`config.mk`:
```
export PLATFORM = asap7
export DESIGN_NAME = second_level_encoder_stream_flat
export DESIGN_NICKNAME = d
export VERILOG_FILES = /design/src/rtl/second_level_encoder_stream_if.sv /design/src/rtl/second_level_encoder_stream.sv /design/src/flat_wrapper.sv
export SDC_FILE = /design/constraint.sdc
export NUM_CORES = 1
export LEC_CHECK = 0
export BUFFER_PORTS_ARGS = -buffer_cell BUFx4_ASAP7_75t_R
export CAP_MARGIN = 20
export CORE_ASPECT_RATIO = 0.9
export CORE_MARGIN = 1
export CORE_UTILIZATION = 36
export CORNER = TC
export DETAILED_ROUTE_END_ITERATION = 8
export GPL_TIMING_DRIVEN = 0
export PLACE_DENSITY = 0.54
export SKIP_LAST_GASP = 1
export SLEW_MARGIN = 0
export SYNTH_ARGS = -nofsm -noshare
export SYNTH_HDL_FRONTEND = slang
export SYNTH_SLANG_ARGS = --single-unit
```
`constraint.sdc`:
```
# times in ps, capacitances in fF
create_clock -name clk -period 655 [get_ports clk]
set_input_delay 65.5 -clock clk [delete_from_list [all_inputs] [get_ports clk]]
set_output_delay 65.5 -clock clk [all_outputs]
set_load 1 [all_outputs]
```
`src/rtl/second_level_encoder_stream_if.sv`:
```
// ----------------------------------------------------------------------------
// second_level_encoder_stream_if
//   Bundles the data-in and parity-out handshakes of the second-level parity
//   encoder.
//
//   Handshake rule (both directions): a transfer happens on a rising clock
//   edge where valid and ready are both high. The producer holds valid and
//   its payload stable until that transfer. The consumer may raise or lower
//   ready at any time.
//
//   Signals
//     in_valid  / in_ready   data symbol handshake (master -> encoder)
//     in_sym    [SYM_W]      data symbol
//     in_last                final symbol of a (possibly shortened) frame
//     out_valid / out_ready  parity symbol handshake (encoder -> master)
//     out_sym   [SYM_W]      parity symbol
//     out_idx   [IDX_W]      parity index of out_sym
//     out_last               last parity of the frame
//
//   Modports
//     master : traffic source/sink around the encoder (testbench, datapath)
//     slave  : the encoder itself
// ----------------------------------------------------------------------------
interface second_level_encoder_stream_if #(
    parameter int SYM_W      = 4,
    parameter int NUM_PARITY = 4
);
    localparam int IDX_W = (NUM_PARITY > 1) ? $clog2(NUM_PARITY) : 1;

    logic             in_valid;
    logic             in_ready;
    logic [SYM_W-1:0] in_sym;
    logic             in_last;
    logic             out_valid;
    logic             out_ready;
    logic [SYM_W-1:0] out_sym;
    logic [IDX_W-1:0] out_idx;
    logic             out_last;

    modport master (
        output in_valid, in_sym, in_last, out_ready,
        input  in_ready, out_valid, out_sym, out_idx, out_last
    );

    modport slave (
        input  in_valid, in_sym, in_last, out_ready,
        output in_ready, out_valid, out_sym, out_idx, out_last
    );
endinterface

```
`src/rtl/second_level_encoder_stream.sv`:
```
// ----------------------------------------------------------------------------
// second_level_encoder_stream
//   Streaming second-level parity encoder over GF(2^SYM_W). Data symbols
//   arrive one per cycle; every accepted symbol d[k] is folded into all
//   NUM_PARITY accumulators as acc[p] ^= d[k] * COEF[p][k]. When the frame
//   ends (NUM_DATA symbols, or an earlier in_last) the parities are emitted
//   serially, index 0 first.
//
//   Ports
//     clk          rising-edge clock
//     rst          asynchronous, active-high reset
//     clr          synchronous clear; aborts the frame, wins over handshakes
//     bus          slave side of second_level_encoder_stream_if
//     busy         frame in progress (symbols accepted or parities pending)
//     o_dbg_state  current FSM state (0 = ACC, 1 = EMIT)
// ----------------------------------------------------------------------------
module second_level_encoder_stream #(
    parameter int                                    SYM_W      = 4,
    parameter logic [SYM_W:0]                        POLY       = 5'h13,
    parameter int                                    NUM_DATA   = 8,
    parameter int                                    NUM_PARITY = 4,
    // COEF[p][k] lives at bit slice (p*NUM_DATA+k)*SYM_W; row p0 sits in the
    // low 32 bits with k=0 in the lowest nibble.
    parameter logic [NUM_PARITY*NUM_DATA*SYM_W-1:0] COEF       =
        128'hC7D8722D_D99FDEBC_8FA3D658_65D6EE57
) (
    input  logic                          clk,
    input  logic                          rst,
    input  logic                          clr,
    second_level_encoder_stream_if.slave  bus,
    output logic                          busy,
    output logic                          o_dbg_state
);

    localparam int K_W   = $clog2(NUM_DATA);
    localparam int IDX_W = (NUM_PARITY > 1) ? $clog2(NUM_PARITY) : 1;

    typedef enum logic {
        ST_ACC  = 1'b0,
        ST_EMIT = 1'b1
    } state_t;

    state_t           r_state;
    logic [K_W-1:0]   r_k;
    logic [IDX_W-1:0] r_out_idx;
    logic [SYM_W-1:0] r_acc [NUM_PARITY];

    logic [SYM_W-1:0] w_prod [NUM_PARITY];
    logic             w_accept;
    logic             w_frame_end;
    logic             w_out_fire;
    logic             w_out_final;

    // Shift-and-add multiply: walk the bits of b while repeatedly
    // multiplying a by x (shift left, fold the overflow back via POLY).
    function automatic logic [SYM_W-1:0] gf_mul(input logic [SYM_W-1:0] a,
                                                input logic [SYM_W-1:0] b);
        logic [SYM_W-1:0] r;
        logic [SYM_W-1:0] sh;
        r  = '0;
        sh = a;
        for (int i = 0; i < SYM_W; i++) begin
            if (b[i]) r = r ^ sh;
            sh = {sh[SYM_W-2:0], 1'b0} ^ (sh[SYM_W-1] ? POLY[SYM_W-1:0] : '0);
        end
        return r;
    endfunction

    // One multiplier per parity row; the coefficient column follows k.
    for (genvar p = 0; p < NUM_PARITY; p++) begin : g_row
        logic [SYM_W-1:0] w_coef;
        assign w_coef    = COEF[(p*NUM_DATA + int'(r_k))*SYM_W +: SYM_W];
        assign w_prod[p] = gf_mul(bus.in_sym, w_coef);
    end

    assign w_accept    = (r_state == ST_ACC) && bus.in_valid;
    assign w_frame_end = (r_k == K_W'(NUM_DATA-1)) || bus.in_last;
    assign w_out_fire  = (r_state == ST_EMIT) && bus.out_ready;
    assign w_out_final = (r_out_idx == IDX_W'(NUM_PARITY-1));

    always_ff @(posedge clk or posedge rst) begin
        if (rst) begin
            r_state   <= ST_ACC;
            r_k       <= '0;
            r_out_idx <= '0;
            for (int p = 0; p < NUM_PARITY; p++) r_acc[p] <= '0;
        end else if (clr) begin
            // Clear wins over any handshake presented in the same cycle.
            r_state   <= ST_ACC;
            r_k       <= '0;
            r_out_idx <= '0;
            for (int p = 0; p < NUM_PARITY; p++) r_acc[p] <= '0;
        end else begin
            case (r_state)
                ST_ACC: begin
                    if (w_accept) begin
                        for (int p = 0; p < NUM_PARITY; p++)
                            r_acc[p] <= r_acc[p] ^ w_prod[p];
                        // A shortened frame simply stops here: the missing
                        // symbols are zero and contribute nothing.
                        if (w_frame_end) begin
                            r_k     <= '0;
                            r_state <= ST_EMIT;
                        end else begin
                            r_k <= r_k + K_W'(1);
                        end
                    end
                end
                ST_EMIT: begin
                    if (w_out_fire) begin
                        if (w_out_final) begin
                            for (int p = 0; p < NUM_PARITY; p++) r_acc[p] <= '0;
                            r_out_idx <= '0;
                            r_state   <= ST_ACC;
                        end else begin
                            r_out_idx <= r_out_idx + IDX_W'(1);
                        end
                    end
                end
                default: r_state <= ST_ACC;
            endcase
        end
    end

    // Outputs decode straight from flops; out_sym is forced to zero when idle.
    assign bus.in_ready  = (r_state == ST_ACC);
    assign bus.out_valid = (r_state == ST_EMIT);
    assign bus.out_sym   = (r_state == ST_EMIT) ? r_acc[r_out_idx] : '0;
    assign bus.out_idx   = r_out_idx;
    assign bus.out_last  = (r_state == ST_EMIT) && w_out_final;
    assign busy          = (r_k != '0) || (r_state == ST_EMIT);
    assign o_dbg_state   = r_state;

endmodule

```
`src/flat_wrapper.sv`:
```
// flat-port wrapper written by rule: the top's interface ports become plain ports
module second_level_encoder_stream_flat 
#(
    parameter int                                    SYM_W      = 4,
    parameter logic [SYM_W:0]                        POLY       = 5'h13,
    parameter int                                    NUM_DATA   = 8,
    parameter int                                    NUM_PARITY = 4,
                                                                             
                                                 
    parameter logic [NUM_PARITY*NUM_DATA*SYM_W-1:0] COEF       =
        128'hC7D8722D_D99FDEBC_8FA3D658_65D6EE57
)
  (clk, rst, clr, busy, o_dbg_state, bus_in_valid, bus_in_sym, bus_in_last, bus_out_ready, bus_in_ready, bus_out_valid, bus_out_sym, bus_out_idx, bus_out_last);
  second_level_encoder_stream_if #(.SYM_W(SYM_W), .NUM_PARITY(NUM_PARITY)) bus_i ();
  input  logic clk;
  input  logic rst;
  input  logic clr;
  output logic busy;
  output logic o_dbg_state;
  input wire logic [$bits(bus_i.in_valid)-1:0] bus_in_valid;
  input wire logic [$bits(bus_i.in_sym)-1:0] bus_in_sym;
  input wire logic [$bits(bus_i.in_last)-1:0] bus_in_last;
  input wire logic [$bits(bus_i.out_ready)-1:0] bus_out_ready;
  output wire logic [$bits(bus_i.in_ready)-1:0] bus_in_ready;
  output wire logic [$bits(bus_i.out_valid)-1:0] bus_out_valid;
  output wire logic [$bits(bus_i.out_sym)-1:0] bus_out_sym;
  output wire logic [$bits(bus_i.out_idx)-1:0] bus_out_idx;
  output wire logic [$bits(bus_i.out_last)-1:0] bus_out_last;
  assign bus_i.in_valid = bus_in_valid;
  assign bus_i.in_sym = bus_in_sym;
  assign bus_i.in_last = bus_in_last;
  assign bus_i.out_ready = bus_out_ready;
  assign bus_in_ready = bus_i.in_ready;
  assign bus_out_valid = bus_i.out_valid;
  assign bus_out_sym = bus_i.out_sym;
  assign bus_out_idx = bus_i.out_idx;
  assign bus_out_last = bus_i.out_last;
  second_level_encoder_stream #(.SYM_W(SYM_W), .POLY(POLY), .NUM_DATA(NUM_DATA), .NUM_PARITY(NUM_PARITY), .COEF(COEF)) u_core (.clk(clk), .rst(rst), .clr(clr), .bus(bus_i), .busy(busy), .o_dbg_state(o_dbg_state));
endmodule
```
After elaboration in Yosys (flattened, before gate mapping) --
Index checks and enable logic that the tools add are counted.
Word-level totals: logic and storage cells 98, input bits 10, output and inout bits 11, register bits 22
Cells by class: add/subtract/negate cells 5, equality and inequality tests 6, shifts and indexed selects 4, reduce and logical (&&, ||, !) cells 12, bitwise gates (word level) 21, magnitude comparators 1, mux-type cells 42
Operator list (count):
- variable part select 128 x 32 -> 4 bit, first input constant | 3
- variable part select 128 x 6 -> 4 bit, first input constant | 1
- two-way mux 4 bit | 19
- XOR 4 bit | 19
- two-way mux 16 bit | 4
- one-hot mux 16 bit (2 select lines) | 1
- two-way mux 2 bit | 7
- adder 5 x 3 -> 6 bit, first input constant | 2
- two-way mux 3 bit | 4
- binary-select mux 4 bit (select 2 bit) | 1
- != test 3 bit, second input constant | 2
- nonzero test 2 bit | 3
- adder 4 x 3 -> 5 bit, first input constant | 1
- two-way mux 1 bit | 5
- AND reduction 2 bit | 2
- adder 3 x 1 -> 3 bit, second input constant | 1
- == test 3 bit, second input constant | 1
- >= comparator 3 bit, second input constant | 1
- logical AND 1 bit | 3
- != test 3 x 2 -> 1 bit, second input constant | 1
- inverter 2 -> 3 bit | 1
- AND reduction 3 bit | 1
- nonzero test 3 bit | 1
- adder 2 x 1 -> 2 bit, second input constant | 1
- 5 further kinds | 6

Longest topological paths before layout --
Gate-level depths: netlist of the first run.
depth in word-level cells 13, gate-level depth with buffers 9, mapped depth without buffers 7

Worst setup path before layout of the first run --
OpenSTA, ideal clock, no wires.
path kind flip-flop to flip-flop, start point register u_core.r_k[2], end point register u_core.r_acc[0] (netlist name), arrival time 287.7 ps, cell stages (with the launch flop) 9, buffers on the path 2, slack 346.5 ps, required time 634.2 ps, library setup time 20.8 ps, cells stage by stage DFFASRHQNx1 BUFx4f BUFx3 OA211x2 OA21x2 AO21x1 XOR2x2 AO21x1 AND3x1
On the way: longest elaborated chain between the ends 13
RTL lines:
- from (decl) | line second_level_encoder_stream.sv:44 | logic [K_W-1:0] r_k;
- from (signal assigned) | line second_level_encoder_stream.sv:105 | r_k <= r_k + K_W'(1);
- adder 5 x 3 -> 6 bit (*) | line second_level_encoder_stream.sv:72 | assign w_coef = COEF[(p*NUM_DATA + int'(r_k))*SYM_W +: SYM_W];
- variable part select 128 x 32 -> 4 bit (*) | line second_level_encoder_stream.sv:72
- two-way mux 4 bit | line second_level_encoder_stream.sv:63 | if (b[i]) r = r ^ sh;
- XOR 4 bit | line second_level_encoder_stream.sv:63
- two-way mux 4 bit | line second_level_encoder_stream.sv:63
- XOR 4 bit | line second_level_encoder_stream.sv:63
- two-way mux 4 bit | line second_level_encoder_stream.sv:63
- XOR 4 bit | line second_level_encoder_stream.sv:63
- two-way mux 4 bit (*) | line second_level_encoder_stream.sv:63
- XOR 4 bit (*) | line second_level_encoder_stream.sv:98 | r_acc[p] <= r_acc[p] ^ w_prod[p];
- two-way mux 16 bit (*) | line second_level_encoder_stream.sv:96 | if (w_accept) begin
- one-hot mux 16 bit (2 select lines) (*) | line second_level_encoder_stream.sv:94 | case (r_state)
- two-way mux 16 bit (*) | line second_level_encoder_stream.sv:87 | end else if (clr) begin
- to (signal, indexed assignment) | line second_level_encoder_stream.sv:98
- to (decl) | line second_level_encoder_stream.sv:46 | logic [SYM_W-1:0] r_acc [NUM_PARITY];
Every way passes the cells marked *; elsewhere a longest branch is shown, timed or not. The select of a mux whose other input is x is not followed. A chain may end at the register's enable or synchronous reset.

Worst setup path in the final report of the first run --
start point register u_core.r_k[0], end point output busy
On the way: longest elaborated chain between the ends 2
RTL lines:
- nonzero test 3 bit | line second_level_encoder_stream.sv:131 | assign busy = (r_k != '0) || (r_state == ST_EMIT);
- logical OR 1 bit | line second_level_encoder_stream.sv:131
- to (decl) | line flat_wrapper.sv:18 | output logic busy;
Every way passes these cells.

==> metrics, run 1 <==
status finished clean; Leakage 41.3 nW; skew final about 3.7 ps; Psw ~0.06 mW; Slew Limit Fails 0; simple-gate share of the synthesized area 0.234; CTS Root Buffer Type BUFx4; final hold vios 0; most frequent cells after synthesis AO21x1 (34), XNOR2x2 (31), OA211x2 (27), INVx1 (26); WP buf/inv 5; core area 120 um^2; Seq pwr share 0.256; share of layout cells above drive strength 1 0.416; clock network power share 0.142; DRT Pass-1 Iters 4; dominant cell type by area after synthesis DFFASRHQNx1; number of global-route vias before repair about 3,100; TritonCTS Sinks 22; pin count of the biggest net entering global routing 23; Post-Route Utilization 0.414; post-synthesis compound-gate area fraction 0.299; CTS Buffer Depth 2; Ant. Diodes 0; Fmax achieved approximately 2800 MHz; Post-Syn Instances between 300 and 400; Setup Viol. Count Final 0; Comb power frac 0.601; final hold slack roughly 34 ps; Least-Margin Pin Slew 192 ps; width of the die 13.7 um; Post-Route Setup TNS 0 ps; Synth Area per Inst about 0.12 um^2; Synth warnings 1; final net count 422; startpoint types flop; synthesis-stage register bit count 22; Filler cells about 630; Multi-input gate area roughly 32 um^2; Resize count post-CTS 0; Critical Path AT 288 ps; post-route ant nets 0; register area share after synthesis 0.188; Final Non-Filler Cells between 400 and 500; Port-buffer cells 16; final WL approximately 1.1 mm; # H-tree levels 1; top cells by area, synth DFFASRHQNx1 (19%), XNOR2x2 (11%), OA211x2 (7.1%); Area Overhead vs Synth 11.6%; period utilisation layout 0.539; Adder-Cell Fraction of Synth Area 0; Synth top area share 0.188; Max-Cap Viols 0; synth unique cells 34; Setup WS pre-CTS between 300 and 400 ps; critical-path cell list BUFx6f, BUFx2, BUFx2, AND3x1, INVx1, BUFx4; per-cell routed wire length ~2.3 um; setup repair bufs after CTS 0; sw frac 0.395; DRC marker count from the first detailed-route iteration 139; placed cells ~480; via count around 3,600; I/O pin cnt 21; Remaining Overflow, GRT 0; cts hold-fix bufs 0; Top Family by Delay on Critical Path buffers and inverters; Seq. cell area 8.34 um^2; peak fanout along the critical path 10; CP peak stage delay ~62 ps; Die H ~13 um; Pint roughly 0.093 mW; largest family of logic cells by synthesized area compound AO/OA/AOI/OAI gates; CTS tree built; area post-placement slightly below 50 um^2; hpwl dp around 870 um; RSZ-0062 raised after global routing no; VDD IR max between 1 and 1.5 mV; Tmin final between 300 and 400 ps; main flop type after synthesis DFFASRHQNx1; mapped cell area 44.4 um^2; slowest CP cell DFFASRHQNx1; final setup margin a little over 300 ps; routability cong. around 0.57; first-pass GRT wire length 1.71 mm; CTS Buf Count 3; gr usage total 0.0797; Clock Latency Late Sink between 50 and 60 ps; Relative slew margins 0.399; XOR/XNOR Fraction of Synth Area 0.180; top-count cell post-synth AO21x1; die area between 150 and 200 um^2; Starting Density 0.371; Hold Path Class in2reg; clock-pin slew on the worst setup and hold paths between 20 and 30 ps; # DRC 0; WS Path Type reg2out; final instance area approximately 50 um^2; Pwr Total around 0.15 mW; CP Data Required Time approximately 590 ps; asr flop ratio synth 1.00; vias per cell 7.43; FP Rows 38; cell mode on critical path BUFx2; power density over the cells 3100 nW/um^2; CP Capture Type output port
[registers in the layout (all words and copies together) (netlist names)]
| name | cells |
|---|---|
| u_core.r_k | 3 |
| u_core.r_acc | 16 |
| u_core.bus.out_valid | 1 |
| u_core.bus.out_idx | 2 |
[per-layer routing]
layer | up-vias | part of all wire | wire, um | GRT usage
M2 | 2034 | 0.41 | 463 | 0.195
M1 | 1338 | - | - | -
M3 | 228 | 0.49 | 555 | 0.167
M6 | 0 | 0 | 0 | 0
M4 | 20 | 0.081 | 91 | 0.0152
M5 | 0 | 0.012 | 13 | 0.00550
M7 | - | 0 | 0 | 0
[layout make-up]
type | instances | share of cell area
Timing Repair Buffer | 16 | 0.0329
Tie cell | 22 | 0.0194
Clock inverter | 1 | 0.00147
Inverter | 28 | 0.0253
Tap cell | 76 | 0.0447
Buffer | 35 | 0.0635
Sequential cell | 22 | 0.168
Clock buffer | 3 | 0.00618
Multi-Input combinational cell | 284 | 0.638
[power groups by stage]
stage	Clock, mW	Combinational [mW]	Sequential (mW)
2_1_floorplan	0	0.0799	0.0395
3_3_place_gp	0	0.0920	0.0403
3_5_place_dp	0	0.0921	0.0403
4_1_cts	0.0227	0.0924	0.0394
5_1_grt	0.0238	0.0962	0.0399
6_report	0.0219	0.0924	0.0394
[placed cells by master, fill, tap and decap left out, drive strengths merged, types with 2 or more instances in the layout]
cell and n:
AO32 7, OA21 23, NOR2 20, AO221 5, NAND2 21, AND2 18, OAI22 5, XNOR2 39
DFFASRHQN 22, AND4 3, OR2 3, AO21 34, NAND3 4, XOR2 10, OAI21 11, AND3 24
AOI21 4, TIEHI 22, OA211 27, BUF 54, OR3 17, INV 29, AOI22 2, OR4 3
[kinds of logic (layout without fill, tap and decap cells)]
kind of cell,after synthesis,after routing
and+or+nand+nor,114,114
xor gates and xnor gates,49,49
DFF,22,22
buffers and inverters,63,83
other,1,22
AOI/OAI and AO/OA,121,121
[worst paths after layout]
check,depth (start not counted),startpoint,to,slack (ps)
worst min register to register,1,u_core.r_acc[6],u_core.r_acc[6],63
worst min-delay path,2,clr,u_core.r_k[2],34
worst max-delay path,6,u_core.r_k[0],busy,302
worst max register to register,8,u_core.r_k[1],u_core.r_acc[0],315
min in group asynchronous,2,rst,u_core.r_acc[10],59
max in group asynchronous,2,rst,u_core.bus.out_valid,560
No activity file was read; power rests on OpenSTA's default activity.
==> run 2, diff against run 1 <==
clock period = 340 ps   (was 655 ps; I/O delays follow)
==> metrics, run 2 (same netlist as run 1, synthesis figures left out) <==
status finished clean; number of global-route vias before repair 3,148 (unchanged); CP Capture Type flop; worst reg2reg startpoint u_core.r_k[2]; per-cell routed wire length 2.31 um (unchanged); cts hold-fix bufs 0 (unchanged); DRT Pass-1 Iters 4 (unchanged); clock-pin slew on the worst setup and hold paths 26 ps (about the same); skew final 3.68 ps (+0.00379 ps); worst reg-to-reg setup slack 4 ps (-312 ps); core area 120 um^2 (unchanged); peak fanout along the critical path 10 (unchanged); VDD IR max 2.30 mV (+93%); Crit path depth 8 (+2); CP peak stage delay 81 ps (+19 ps); Port-buffer cells 16 (unchanged); Starting Density 0.371 (unchanged); CTS Root Buffer Type BUFx4; I/O pin cnt 21 (unchanged); critical-path cell list BUFx4f, BUFx3, OA211x2, OA21x2, AO21x1, XOR2x2, AO21x1, AND3x1; power density over the cells 5970 nW/um^2 (+92%); max reg flops 16 (unchanged); period utilisation layout 0.989; CTS Buf Count 3 (unchanged); share of layout cells above drive strength 1 0.423 (+0.00730); RSZ-0062 raised after global routing yes; placed cells 483 (unchanged); hpwl dp 866 um (unchanged); Remaining Overflow, GRT 0 (unchanged); Seq. cell area 8.34 um^2 (unchanged); Die H 12.5 um (unchanged); CTS Buffer Depth 2 (unchanged); # DRC 0 (unchanged); gr usage total 0.0797 (unchanged); Least-Margin Pin Slew 192 ps (+0.0212 ps); Hold Path End u_core.r_k[2]; Biggest register u_core.r_acc; commonest cells after routing, fill and taps aside AO21x1 (34), XNOR2x2 (31), OA211x2 (27); first-pass GRT wire length 1.71 mm (unchanged); Top Family by Delay on Critical Path compound AO/OA/AOI/OAI gates; Slew Limit Fails 0 (unchanged); WP buf/inv 2 (-3); final net count 422 (unchanged); post-route ant nets 0 (unchanged); Final Non-Filler Cells 487 (unchanged); startpoint types flop; setup repair bufs after CTS 0 (unchanged); Leakage 41.5 nW (+0.36%); RR Endpoint u_core.r_acc[0]; final WL 1.12 mm (unchanged); routability cong. 0.567 (unchanged); Max-Cap Viols 0 (unchanged); HP Start clr; Resize count post-CTS 0 (unchanged); Critical Path AT 376 ps (+89 ps); Hold Path Stages 2 (unchanged); Tmin final between 300 and 400 ps; die area 172 um^2 (unchanged); worst reg-to-reg path cell count 8 (unchanged); Filler cells 633 (+0.16%); DRC marker count from the first detailed-route iteration 139 (unchanged); cell mode on critical path AO21x1; Setup Viol. Count Final 0 (unchanged); Post-Route Utilization 0.415 (+0.000731); pin count of the biggest net entering global routing 23 (unchanged); slowest CP cell DFFASRHQNx1; Clock Latency Late Sink 55 ps (about the same); final hold vios 0 (unchanged); WS Path Type reg2reg; commonest non-fill, non-tap cell in the layout AO21x1; Area Overhead vs Synth 11.8%; Multi-input gate area 31.7 um^2 (+0.18%); # H-tree levels 1 (unchanged); Hold Path Class in2reg; Fmax achieved approximately 3000 MHz; width of the die 13.7 um (unchanged); CP Data Required Time 380 ps (-210 ps); Ant. Diodes 0 (unchanged); via count 3,627 (+0.19%); Relative slew margins 0.399 (about the same); FP Rows 38 (unchanged); vias per cell 7.45 (+0.19%); CTS tree built; TritonCTS Sinks 22 (unchanged)
==> run 2: changes by cell type in the layout (fill, tap and decap cells not counted) <==
| cell | previous run | this run |
|---|---|---|
| INVx1 | 26 | 24 |
| INVx2 | 2 | 4 |
| NAND2x1 | 21 | 20 |
| NAND2x2 | 0 | 1 |
==> run 2: worst max path at each step <==
stage,end,from,slack (ps)
floorplan,u_core.r_acc[0],u_core.r_k[2],32
global placement,u_core.r_acc[0],u_core.r_k[1],-0.8
detailed placement,u_core.r_acc[0],u_core.r_k[1],2
CTS,u_core.r_acc[0],u_core.r_k[1],2
global route,u_core.r_acc[0],u_core.r_k[2],-4
finish,u_core.r_acc[0],u_core.r_k[2],4
==> run 2: area by class of cell <==
cell class / instances / area share
well taps: 76 / 0.0446
inverters: 28 / 0.0258
multi-input cells: 284 / 0.638
tie cells: 22 / 0.0194
repair buffers: 16 / 0.0329
plain buffers: 35 / 0.0634
flip-flops and latches: 22 / 0.168
clock inverters: 1 / 0.00147
clock buffers: 3 / 0.00617
==> run 2: worst register-to-register path, stage by stage (launching register included) <==
cell and delay, ps:
DFFASRHQNx1 81, BUFx4f 38, BUFx3 30, OA211x2 39
OA21x2 24, AO21x1 24, XOR2x2 39, AO21x1 22
AND3x1 26
==> run 2: report_power, final <==
part	internal, mW	leakage, nW	switching, mW
Clock	0.0173	0.435	0.0249
Combinational	0.0955	37.7	0.0826
Sequential	0.0663	3.34	0.00977
==> run 2: metrics by stage <==
stage	power (mW)	setup WS, ps	instance area, um^2	hold slack (ps)	TNS, ps
global placement	0.255	-0.755	49.2	62.7	-0.755
floorplan	0.230	31.5	45.3	56.1	0
finish	0.296	3.64	49.7	2.34	0
global route	0.308	-3.62	49.7	1.44	-3.62
detailed placement	0.255	2.26	49.2	63.1	0
CTS	0.298	2.47	49.6	0.867	0
==> run 2: per-layer routing <==
layer / track usage / vias up / wire (um)
M7: 0 / - / 0
M6: 0 / 0 / 0
M5: 0.00550 / 0 / 13
M4: 0.0152 / 20 / 91
M3: 0.167 / 230 / 555
M2: 0.195 / 2039 / 463
M1: - / 1338 / -
==> run 3, diff against run 2 <==
SETUP_SLACK_MARGIN = 10.0   (was default)
==> metrics, run 3 (same netlist as run 1, synthesis figures left out) <==
width of the die 13.7 um (unchanged); skew final 3.76 ps (+0.0807 ps); routability cong. 0.567 (unchanged); final hold slack 1.58 ps (-0.756 ps); M4 WL 98 um (+7.7%); Top Family by Delay on Critical Path simple AND/OR/NAND/NOR gates; Max-Cap Viols 0 (unchanged); # DRC 0 (unchanged); pin count of the biggest net entering global routing 23 (unchanged); Relative slew margins 0.398 (-0.000633); first-pass GRT wire length 1.71 mm (unchanged); per-cell routed wire length 2.30 um (-0.33%); Biggest register u_core.r_acc; slowest CP cell DFFASRHQNx1; Post-Route Setup TNS 0 ps (unchanged); CTS tree built; final WL 1.14 mm (+1.5%); commonest non-fill, non-tap cell in the layout AO21x1; Clock Latency Late Sink 55 ps (about the same); Die H 12.5 um (unchanged); FP Rows 38 (unchanged); CP Data Required Time 382 ps (+2 ps); Hold Path Class in2reg; final net count 431 (+2.1%); share of layout cells above drive strength 1 0.440 (+0.0171); Critical Path AT 367 ps (-10 ps); peak fanout along the critical path 10 (unchanged); CP Capture Type flop; commonest cells after routing, fill and taps aside AO21x1 (34), XNOR2x2 (31), OA211x2 (27); DRC marker count from the first detailed-route iteration 143 (+2.9%); Setup Viol. Count Final 0 (unchanged); CTS Buffer Depth 2 (unchanged); status finished clean; # H-tree levels 1 (unchanged); CTS Root Buffer Type BUFx4; CTS Buf Count 3 (unchanged); number of global-route vias before repair 3,148 (unchanged); Area Overhead vs Synth 14.3%; core area 120 um^2 (unchanged); VDD IR max 2.31 mV (+0.27%); cts hold-fix bufs 0 (unchanged); Setup WS pre-CTS 2.26 ps (unchanged); post-route ant nets 0 (unchanged); TritonCTS Sinks 22 (unchanged); RSZ-0062 raised after global routing yes; CP peak stage delay 64 ps (-17 ps); hpwl dp 866 um (unchanged); Least-Margin Pin Slew 193 ps (+0.203 ps); DRT Pass-1 Iters 4 (unchanged); die area 172 um^2 (unchanged); Port-buffer cells 16 (unchanged); power density over the cells 5900 nW/um^2 (-1.2%); I/O pin cnt 21 (unchanged); via count 3,673 (+1.3%); highest routed layer M5; Filler cells 637 (+0.63%); Tmin final 325 ps (-11.5 ps); final hold vios 0 (unchanged); Fmax achieved 3080 MHz (+3.5%); vias per cell 7.41 (-0.57%); gr usage total 0.0797 (unchanged); WP buf/inv 2 (unchanged); max reg flops 16 (unchanged); period utilisation layout 0.956 (-0.0338); M3 wire length 554 um (-0.18%); critical-path cell list BUFx6f, BUFx6f, XOR2x2, AND2x2, OAI21x1, AND4x1, OR3x1, XOR2x2, AND2x2; Starting Density 0.371 (unchanged); Slew Limit Fails 0 (unchanged); Leakage 43.9 nW (+6.0%); final setup margin 15.1 ps (+11.5 ps); Pwr Total 0.299 mW (+1.0%); Remaining Overflow, GRT 0 (unchanged); clock-pin slew on the worst setup and hold paths 26 ps (about the same); Post-Route Utilization 0.424 (+0.00926); Ant. Diodes 0 (unchanged); startpoint types flop; WS Path Type reg2reg; M2 wire length 469 um (+1.3%)
==> run 3: layer usage <==
| layer | vias up | GRT usage |
|---|---|---|
| M1 | 1357 | - |
| M2 | 2053 | 0.195 |
| M3 | 234 | 0.167 |
| M4 | 29 | 0.0152 |
| M5 | 0 | 0.00550 |
| M6 | 0 | 0 |
| M7 | - | 0 |
==> run 3: stage by stage <==
stage / std cells / instance area [um^2]
2_1_floorplan: 391 / 45.3
3_3_place_gp: 483 / 49.2
3_5_place_dp: 483 / 49.2
4_1_cts: 487 / 49.6
5_1_grt: 496 / 50.8
6_report: 496 / 50.8
==> run 3: where the power goes <==
part	switching, mW	internal [mW]	leakage (nW)
logic	0.0837	0.0975	40.2
registers	0.00947	0.0663	3.34
clock network	0.0251	0.0173	0.435
total	0.118	0.181	43.9
==> run 3: cell type report <==
| class | count | area (um^2) | share of cell area |
|---|---|---|---|
| repair buffers | 25 | 2.42 | 0.0477 |
| plain buffers | 35 | 3.27 | 0.0643 |
| well taps | 76 | 2.22 | 0.0437 |
| clock buffers | 3 | 0.306 | 0.00603 |
| multi-input cells | 284 | 31.9 | 0.628 |
| inverters | 28 | 1.28 | 0.0253 |
| flip-flops and latches | 22 | 8.34 | 0.164 |
| clock inverters | 1 | 0.0729 | 0.00144 |
| tie cells | 22 | 0.962 | 0.0190 |
==> run 3: worst paths after layout <==
check / start / end / slack, ps / cells past startpoint
min in group asynchronous: rst / u_core.r_acc[10] / 27 / 2
setup reg to reg: u_core.r_k[0] / u_core.r_acc[2] / 15 / 9
setup / recovery: u_core.r_k[0] / u_core.r_acc[2] / 15 / 9
max in group asynchronous: rst / u_core.bus.out_valid / 276 / 2
hold reg to reg: u_core.r_acc[6] / u_core.r_acc[6] / 63 / 1
hold / removal: clr / u_core.r_k[2] / 2 / 2
==> run 3: worst register-to-register path, delay by kind of cell (launching register included) <==
family | cells | stage delay (ps)
buf+inv | 2 | 50
simple gates | 4 | 102
xor+xnor | 2 | 83
flops | 1 | 64
compound gates | 1 | 14
==> run 3: what timing repair did <==
item / CTS / global route
cloned: 0 / 2
pin swaps: 0 / 1
setup endpoints to repair: 4 / 13
resized for setup: 2 / 11
setup buffers: 0 / 7
